File: src/rtl/exposure_timer.sv
// Exposure-time register with button handling, exposure overflow (ovf5) and
// row-read slot overflow (ovf4) generation for the capture sequencer.
module exposure_timer #(
    parameter int EXP_W        = 5,
    parameter int EXP_MIN      = 2,
    parameter int EXP_MAX      = 30,
    parameter int EXP_DEFAULT  = 15,
    parameter int TICKS_PER_MS = 1,
    parameter int READ_LEN     = 4
) (
    input  logic             clk,
    input  logic             reset,
    input  logic             exp_increase,
    input  logic             exp_decrease,
    input  logic             start_count,
    input  logic             count_read,
    output logic             ovf5,
    output logic             ovf4,
    output logic [EXP_W-1:0] exp_time,
    output logic             busy
);

    // state   | meaning
    // E_IDLE  | waiting for start_count, counters held at 0
    // E_COUNT | counting ms up to the latched exposure time
    // E_DONE  | exposure elapsed, ovf5 held while start_count stays high
    typedef enum logic [1:0] {E_IDLE, E_COUNT, E_DONE} e_state_t;

    localparam int TICK_W = (TICKS_PER_MS > 1) ? $clog2(TICKS_PER_MS) : 1;
    localparam int RD_W   = $clog2(READ_LEN);

    localparam logic [EXP_W-1:0]  EXP_MIN_V  = EXP_W'(EXP_MIN);
    localparam logic [EXP_W-1:0]  EXP_MAX_V  = EXP_W'(EXP_MAX);
    localparam logic [EXP_W-1:0]  EXP_DEF_V  = EXP_W'(EXP_DEFAULT);
    localparam logic [TICK_W-1:0] TICK_LAST  = TICK_W'(TICKS_PER_MS - 1);
    localparam logic [RD_W-1:0]   RD_LAST    = RD_W'(READ_LEN - 1);

    e_state_t          state_q, state_d;
    logic [TICK_W-1:0] tick_cnt_q, tick_cnt_d;
    logic [EXP_W-1:0]  ms_cnt_q, ms_cnt_d;
    logic [EXP_W-1:0]  exp_lat_q, exp_lat_d;
    logic [EXP_W-1:0]  exp_time_q, exp_time_d;
    logic [RD_W-1:0]   rd_cnt_q, rd_cnt_d;
    logic              ovf5_q, ovf5_d;
    logic              ovf4_q, ovf4_d;
    logic              busy_q, busy_d;
    logic              inc_prev_q, inc_prev_d;
    logic              dec_prev_q, dec_prev_d;

    logic             inc_edge, dec_edge;
    logic             tick_wrap, ms_done, rd_last;
    logic [EXP_W-1:0] ms_inc;

    assign inc_edge  = exp_increase & ~inc_prev_q;
    assign dec_edge  = exp_decrease & ~dec_prev_q;
    assign tick_wrap = (tick_cnt_q == TICK_LAST);
    assign ms_inc    = ms_cnt_q + EXP_W'(1);
    assign ms_done   = tick_wrap && (ms_inc == exp_lat_q);
    assign rd_last   = (rd_cnt_q == RD_LAST);

    always_ff @(posedge clk or posedge reset) begin
        if (reset) begin
            state_q    <= E_IDLE;
            tick_cnt_q <= '0;
            ms_cnt_q   <= '0;
            exp_lat_q  <= '0;
            exp_time_q <= EXP_DEF_V;
            rd_cnt_q   <= '0;
            ovf5_q     <= 1'b0;
            ovf4_q     <= 1'b0;
            busy_q     <= 1'b0;
            inc_prev_q <= 1'b0;
            dec_prev_q <= 1'b0;
        end else begin
            state_q    <= state_d;
            tick_cnt_q <= tick_cnt_d;
            ms_cnt_q   <= ms_cnt_d;
            exp_lat_q  <= exp_lat_d;
            exp_time_q <= exp_time_d;
            rd_cnt_q   <= rd_cnt_d;
            ovf5_q     <= ovf5_d;
            ovf4_q     <= ovf4_d;
            busy_q     <= busy_d;
            inc_prev_q <= inc_prev_d;
            dec_prev_q <= dec_prev_d;
        end
    end

    always_comb begin
        state_d = state_q;
        if (!start_count) begin
            state_d = E_IDLE;
        end else begin
            case (state_q)
                E_IDLE:  state_d = E_COUNT;
                E_COUNT: if (ms_done) state_d = E_DONE;
                E_DONE:  state_d = E_DONE;
                default: state_d = E_IDLE;
            endcase
        end
    end

    // Exposure counters; dropping start_count from any state clears everything.
    always_comb begin
        tick_cnt_d = '0;
        ms_cnt_d   = '0;
        exp_lat_d  = exp_lat_q;
        ovf5_d     = 1'b0;
        if (start_count) begin
            case (state_q)
                E_IDLE: exp_lat_d = exp_time_q;
                E_COUNT: begin
                    tick_cnt_d = tick_wrap ? '0 : tick_cnt_q + TICK_W'(1);
                    ms_cnt_d   = tick_wrap ? ms_inc : ms_cnt_q;
                    ovf5_d     = ms_done;
                end
                E_DONE:  ovf5_d = 1'b1;
                default: ovf5_d = 1'b0;
            endcase
        end
    end

    // Read slot counter wraps on its last count so back-to-back slots have no gap.
    always_comb begin
        rd_cnt_d = '0;
        ovf4_d   = 1'b0;
        if (count_read) begin
            rd_cnt_d = rd_last ? '0 : rd_cnt_q + RD_W'(1);
            ovf4_d   = rd_last;
        end
    end

    always_comb begin
        busy_d     = start_count | count_read;
        inc_prev_d = exp_increase;
        dec_prev_d = exp_decrease;
        exp_time_d = exp_time_q;
        if (!busy_q) begin
            if (inc_edge && !dec_edge) begin
                exp_time_d = (exp_time_q >= EXP_MAX_V) ? EXP_MAX_V : exp_time_q + EXP_W'(1);
            end else if (dec_edge && !inc_edge) begin
                exp_time_d = (exp_time_q <= EXP_MIN_V) ? EXP_MIN_V : exp_time_q - EXP_W'(1);
            end
        end
    end

    assign ovf5     = ovf5_q;
    assign ovf4     = ovf4_q;
    assign exp_time = exp_time_q;
    assign busy     = busy_q;

endmodule

File: config.mk
export PLATFORM = asap7
export DESIGN_NAME = exposure_timer
export DESIGN_NICKNAME = d
export VERILOG_FILES = /design/src/rtl/exposure_timer.sv
export SDC_FILE = /design/constraint.sdc
export NUM_CORES = 1
export LEC_CHECK = 0
export BUFFER_PORTS_ARGS = -buffer_cell BUFx2_ASAP7_75t_R
export CAP_MARGIN = 20
export CORE_MARGIN = 1
export CORE_UTILIZATION = 30
export CORNER = BC
export CTS_CLUSTER_SIZE = 40
export DETAILED_ROUTE_END_ITERATION = 8
export HOLD_SLACK_MARGIN = 8.0
export PLACE_DENSITY = 0.54
export SLEW_MARGIN = 15
export SYNTH_ARGS = -nofsm -noshare
export SYNTH_HDL_FRONTEND = slang
export SYNTH_SLANG_ARGS = --single-unit
File: constraint.sdc
# times in ps, capacitances in fF
create_clock -name clk -period 280 [get_ports clk]
set_clock_uncertainty 20 [all_clocks]
set_input_delay 14 -clock clk [delete_from_list [all_inputs] [get_ports clk]]
set_output_delay 14 -clock clk [all_outputs]
set_load 2 [all_outputs]
==> results of run 1 <==
layer usage:
metal,track usage (%),part of all wire [%],routed length (um)
M7,0,0,0
M6,0,0,0
M5,1.012,2.2,8
M2,9.162,38,137
M3,9.743,52,190
M4,1.609,7.2,26
cell families (layout without fill, tap and decap cells):
| group | after synthesis | count (layout) |
|---|---|---|
| AOI/OAI and AO/OA | 27 | 27 |
| xor gates and xnor gates | 13 | 13 |
| buffers and inverters | 26 | 56 |
| DFF | 24 | 24 |
| other | 1 | 24 |
| and+or+nand+nor | 47 | 47 |
path summary, 6_finish.rpt:
kind / depth (start not counted) / slack, ps / end / from
min in group clk: 6 / 16 / dec_prev_q$_DFF_PP0_ / exp_decrease
worst min-delay path: 4 / 15 / rd_cnt_q[0]$_DFF_PP0_ / reset
max in group asynchronous: 4 / 164 / exp_time[3]$_DFFE_PP1P_ / reset
worst max-delay path: 5 / 76 / ovf5$_DFF_PP0_ / ms_cnt_q[2]$_DFF_PP0_
worst min register to register: 2 / 31 / exp_lat_q[4]$_DFFE_PP0P_ / exp_lat_q[4]$_DFFE_PP0P_
worst max register to register: 5 / 76 / ovf5$_DFF_PP0_ / ms_cnt_q[2]$_DFF_PP0_
state kept, by name (all words and copies together) (netlist names):
signal,cells
state_q,2
dec_prev_q,1
rd_cnt_q,2
exp_lat_q,5
ovf4,1
exp_time,5
ms_cnt_q,5
busy,1
ovf5,1
inc_prev_q,1
cell type report:
class | count | area [sq um]
inverters | 17 | 0.7582
multi-input cells | 87 | 9.885
flip-flops and latches | 24 | 9.098
tie cells | 24 | 1.050
clock buffers | 4 | 0.3937
repair buffers | 35 | 2.552
fillers | 328 | 41.44
well taps | 60 | 1.750
through the flow:
stage,total power [mW],instance area [sq um]
floorplan,0.3235,21.72
global placement,0.3261,23.49
detailed placement,0.3285,23.49
CTS,0.4042,25.49
global route,0.4164,25.49
finish,0.4009,25.49
synthesized netlist by cell type (2+ instances only):
cell                     number  area, sq um
DFFASRHQNx1_ASAP7_75t_R      24        9.098
INVx1_ASAP7_75t_R            16       0.6998
NAND2x1_ASAP7_75t_R          13        1.137
OA21x2_ASAP7_75t_R           10        1.021
AND2x2_ASAP7_75t_R            8       0.6998
AND3x1_ASAP7_75t_R            6       0.5249
XNOR2x2_ASAP7_75t_R           6       0.9623
XOR2x2_ASAP7_75t_R            6       0.9623
AND5x1_ASAP7_75t_R            4       0.4666
AO21x1_ASAP7_75t_R            4       0.3499
BUFx3_ASAP7_75t_R             4       0.3499
AND4x1_ASAP7_75t_R            3       0.3062
BUFx6f_ASAP7_75t_R            3       0.4374
OR3x1_ASAP7_75t_R             3       0.2624
AO32x1_ASAP7_75t_R            2       0.2333
AOI21x1_ASAP7_75t_R           2       0.2333
BUFx2_ASAP7_75t_R             2       0.1458
NOR2x1_ASAP7_75t_R            2       0.1750
NOR3x1_ASAP7_75t_R            2       0.3208
OAI21x1_ASAP7_75t_R           2       0.2333
OR2x2_ASAP7_75t_R             2       0.1750
where the power goes:
group          switching (mW)  internal (mW)  leakage, nW
Clock                  0.0386         0.0307        0.283
Sequential             0.0382          0.129         2.73
Combinational          0.0733         0.0915         9.35
worst register-to-register path, stage by stage, from the launching register on:
cell	delay [ps]
DFFASRHQNx1_ASAP7_75t_R	60
XOR2x2_ASAP7_75t_R	33
AND5x1_ASAP7_75t_R	30
OR3x1_ASAP7_75t_R	18
AO32x1_ASAP7_75t_R	21
BUFx2_ASAP7_75t_R	13
==> impl_metrics.yaml, run 1 <==
run_status:
  run_status: "finished clean"
sta:
  report.final.setup_viol: 0
  grt_setup_unrepaired: "false"
  post-route-min-period_ps: 204.2
  clock.fmax_mhz: 4898
  timing.final.hold_violations: 0
  worst_slack_ps: 75.82
  fin_tns_setup_ps: 0
  timing.slew.headroom_pct: 50.18
  final-max-slew-violation-count: 0
  worst_slew_pin_slew_ps: 159.4
  worst_hold_slack_ps: 15.09
  post-route-period-util_pct: 72.92
drt:
  viasPerCell: 5.538
  antenna_left: 0
  dr.first_iter.drc_count: 46
  detailroute.via_count: 1390
  drc: 0
  firstDrtPassIters: 3
  drt-wirelength-per-cell_um: 1.442
  wirelength_um: 362
final_layout:
  drive_gt1_share_pct: 39.79
  mostFrequentLayoutCell: "BUFx2_ASAP7_75t_R"
  layout-area-overhead-vs-synth_pct: 23.01
  final_cells: 251
  finalCoreUtilization_pct: 38.08
  layout_common_cells: "BUFx2_ASAP7_75t_R, DFFASRHQNx1_ASAP7_75t_R, TIEHIx1_ASAP7_75t_R"
  design.final.nets: 198
  n_antenna_cell: 0
placement:
  placement.io_buffers: 13
  placement.setup.worst_slack_ps: 82.64
  place_inst: 225
  place.gp.congestion: 0.5315
  dp_hpwl_um: 261.4
worst_setup_path:
  critPathSlowestCell: "DFFASRHQNx1_ASAP7_75t_R"
  crit_path_buf_inv_count: 1
  timing.critical_path.cells: "XOR2x2, AND5x1, OR3x1, AO32x1, BUFx2"
  kind_of_start_point_of_the_critical_path: "flip-flop"
  worstSetupEndpointType: "flip-flop"
  worst-setup-path-type: "reg -> reg"
  cpLargestDelayFamily: "flip-flops"
  timing.critical_path.slowest_cell_delay_ps: 60
  critPathRequiredTime_ps: 287
  timing.critical_path.fanout_max: 5
  wp_data_arrival_ps: 211
logic_synthesis:
  mappedNetlistArea_sq_um: 20.72
  synth-warning-count: 1
  synth-compound-area-share_pct: 15.55
  yosys.area_share.xor_xnor_pct: 10.13
  ys_dominant_reg_cell: "DFFASRHQNx1_ASAP7_75t_R"
  adder_cell_area_share_of_the_yosys_netlist_pct: 0
  post_synth_inst_count: 138
  syn_avg_cell_area_sq_um: 0.1501
  synthArstFlopShare_pct: 100.0
  basic_gate_share_of_the_synthesized_area_counting_and_or_nand_and_nor_cells_pct: 22.03
  seq_area_frac_synth_pct: 43.91
  synth.distinct_cells: 35
  synth.ff_latch_count: 24
  synth_comb_area_leader: "simple AND/OR/NAND/NOR gates"
clock_network:
  h_tree_lvl_count: 1
  insertion_delay_ps: 36
  cts.sinks: 24
  postCtsResizedCells: 0
  post_cts_hold_buffer_count: 22
  max-clock-path-buffers: 2
  clock_transition_at_path_regs_ps: 29
  ctsRootBufferMaster: "BUFx2_ASAP7_75t_R"
  tritoncts.num_buffers: 3
  tritoncts: "built"
  post-cts-setup-buffers: 0
floorplan:
  core_sq_um: 66.92
  design.die.area_sq_um: 106.3
  die_height_um: 10.31
  floorplan.die.width_um: 10.31
  initial_utilization_pct: 30.96
  top_level_ports: 14
  rows: 30
worst_hold_path:
  min-delay-path-class: "in -> async"
power_and_ir_drop:
  cellLeakagePower_nw: 12.37
  pd_cells_nw_per_um2: 15730
  peakVddDrop_uv: 3134
global_routing:
  grt_use_total_pct: 4.469
  grt_max_degree: 25
  grt_overflow_total: 0
  global_route_wire_length_before_repair_um: 628
  number_of_global_route_vias_before_repair: 1393
run:
  maxCapViolCount: 0
(Power assumes the default switching activity.)
==> run 2: changes to the inputs <==
--- a/config.mk
+++ b/config.mk
@@ -13,7 +13,7 @@
 export CTS_CLUSTER_SIZE = 40
 export DETAILED_ROUTE_END_ITERATION = 8
 export HOLD_SLACK_MARGIN = 8.0
-export PLACE_DENSITY = 0.54
+export PLACE_DENSITY = 0.56
 export SLEW_MARGIN = 15
 export SYNTH_ARGS = -nofsm -noshare
 export SYNTH_HDL_FRONTEND = slang
==> constraint.sdc (replaced) <==
# times in ps, capacitances in fF
create_clock -name clk -period 180 [get_ports clk]
set_clock_uncertainty 20 [all_clocks]
set_input_delay 9 -clock clk [delete_from_list [all_inputs] [get_ports clk]]
set_output_delay 9 -clock clk [all_outputs]
set_load 2 [all_outputs]
==> run 2 against run 1 <==
Against the previous run:
- register-to-register slack got worse by 76 ps
- die area unchanged
- core utilization up 4.5 points
- power up 75%
- sequential cell count is the same
- wire length is 4.4% higher
- clock power increased by 31%
- non-clock buffer count increased by 34
- combinational power grew 130%
- largest cell class unchanged
- global-route usage grew 0.14 points
==> impl_metrics.yaml, run 2 (synthesized netlist as in run 1, its figures left out) <==
run_status:
  run_status: "finished clean"
floorplan:
  floorplan.die.width_um: 10.31
  design.die.area_sq_um: 106.3
  top_level_ports: 14
  core_sq_um: 66.92
  die_height_um: 10.31
  rows: 30
  initial_utilization_pct: 30.96
global_routing:
  number_of_global_route_vias_before_repair: 1440
  grt_use_total_pct: 4.610
  grt_max_degree: 20
  grt_overflow_total: 0
  global_route_wire_length_before_repair_um: 643
worst_setup_path:
  critPathSlowestCell: "DFFASRHQNx1_ASAP7_75t_R"
  timing.critical_path.cells: "XOR2x2, AND5x1, OR3x1, AO32x1"
  timing.critical_path.fanout_max: 5
  wp_data_arrival_ps: 187
  critPathRequiredTime_ps: 187
  kind_of_start_point_of_the_critical_path: "flip-flop"
  worstSetupEndpointType: "flip-flop"
  cpLargestDelayFamily: "flip-flops"
  crit_path_buf_inv_count: 0
  r2r-start: "ms_cnt_q[2]$_DFF_PP0_"
  worst-setup-path-type: "reg -> reg"
  timing.critical_path.slowest_cell_delay_ps: 58
  critical_path.startpoint: "ms_cnt_q[2]$_DFF_PP0_"
  r2r_slack_ps: 0.1
sta:
  clock.fmax_mhz: 5560
  report.final.setup_viol: 0
  timing.final.hold_violations: 0
  post-route-min-period_ps: 179.9
  worst_slew_pin_slew_ps: 52.45
  grt_setup_unrepaired: "true"
  post-route-period-util_pct: 99.92
  timing.slew.headroom_pct: 83.61
  final-max-slew-violation-count: 0
drt:
  antenna_left: 0
  wirelength_um: 378
  viasPerCell: 5.333
  firstDrtPassIters: 3
  drt-wirelength-per-cell_um: 1.326
  dr.first_iter.drc_count: 25
  detailroute.via_count: 1520
  drc: 0
clock_network:
  h_tree_lvl_count: 1
  insertion_delay_ps: 37
  tritoncts: "built"
  tritoncts.num_buffers: 3
  clock_transition_at_path_regs_ps: 31
  cts.sinks: 24
  ctsRootBufferMaster: "BUFx2_ASAP7_75t_R"
  max-clock-path-buffers: 2
final_layout:
  layout-area-overhead-vs-synth_pct: 37.44
  layout_common_cells: "BUFx2_ASAP7_75t_R, BUFx3_ASAP7_75t_R, DFFASRHQNx1_ASAP7_75t_R, TIEHIx1_ASAP7_75t_R, INVx1_ASAP7_75t_R"
  drive_gt1_share_pct: 49.78
  design.final.nets: 232
  n_antenna_cell: 0
  mostFrequentLayoutCell: "BUFx2_ASAP7_75t_R"
  finalCoreUtilization_pct: 42.55
placement:
  dp_hpwl_um: 282.8
  place.gp.congestion: 0.5066
  placement.io_buffers: 13
power_and_ir_drop:
  peakVddDrop_uv: 5682
  pd_cells_nw_per_um2: 24690
  pnr_total_power_mw: 0.7031
  cellLeakagePower_nw: 15.54
run:
  maxCapViolCount: 0
worst_hold_path:
  min-delay-path-class: "in -> async"
-- run 2: cell count changes in the layout (fill, tap and decap cells not counted) --
cell	previous run	this run
INVx1_ASAP7_75t_R	16	14
BUFx6f_ASAP7_75t_R	0	2
BUFx3_ASAP7_75t_R	0	29
INVx3_ASAP7_75t_R	0	2
INVx2_ASAP7_75t_R	1	2
BUFx8_ASAP7_75t_R	1	0
BUFx2_ASAP7_75t_R	38	41
-- run 2: power by group --
group | leakage [nW] | switching [mW] | internal, mW | total [mW]
Combinational | 12.6 | 0.160 | 0.218 | 0.377
Clock | 0.179 | 0.0646 | 0.0262 | 0.0908
Sequential | 2.73 | 0.0352 | 0.200 | 0.235
-- run 2: area by class of cell --
class	count	area, sq um
fill	359	38.45
multi-input combinational	87	9.885
sequential	24	9.098
timing repair buffer	69	5.599
tap	60	1.750
tie	24	1.050
inverter	17	0.8019
clock buffer	3	0.2187
clock inverter	1	0.07290
-- run 2: routing by layer --
| metal | routed length [um] | vias to the layer above | GRT usage (%) |
|---|---|---|---|
| M7 | 0 | - | 0 |
| M6 | 0 | 0 | 0 |
| M5 | 9 | 0 | 1.791 |
| M4 | 30 | 10 | 1.123 |
| M3 | 197 | 58 | 9.484 |
| M2 | 141 | 838 | 9.963 |
| M1 | - | 614 | - |
-- run 2: metrics by stage --
step | area [sq um] | TNS (ps) | instances | hold slack, ps | setup WS (ps)
after global routing | 28.47 | -20.13 | 285 | 9.630 | -4.699
final | 28.47 | 0 | 285 | 9.314 | 0.1362
after floorplan | 21.72 | 0 | 161 | -20.97 | 0.1160
after detailed placement | 25.33 | -4.609 | 246 | -7.879 | -2.246
after CTS | 27.86 | -17.46 | 280 | 8.041 | -3.538
after global placement | 25.33 | -2.923 | 246 | -7.869 | -1.070
-- run 2: path summary, 6_finish.rpt --
kind / cells past startpoint / to
max in group asynchronous: 7 / exp_time[2]$_DFFE_PP1P_
setup / recovery: 4 / state_q[1]$_DFFE_PP0P_
min in group clk: 6 / rd_cnt_q[0]$_DFF_PP0_
setup reg to reg: 4 / state_q[1]$_DFFE_PP0P_
hold reg to reg: 2 / exp_lat_q[3]$_DFFE_PP0P_
hold / removal: 7 / dec_prev_q$_DFF_PP0_
-- run 2: worst register-to-register path, stage by stage (launching register included) --
cell                     delay [ps]
DFFASRHQNx1_ASAP7_75t_R          58
XOR2x2_ASAP7_75t_R               29
AND5x1_ASAP7_75t_R               29
OR3x1_ASAP7_75t_R                15
AO32x1_ASAP7_75t_R               19
-- run 2: what timing repair did --
item,CTS,global route
hold endpoints to repair,48,1
hold buffers,26,1
pin swaps,9,7
resized for setup,0,7
setup endpoints to repair,6,10
setup buffers,4,4
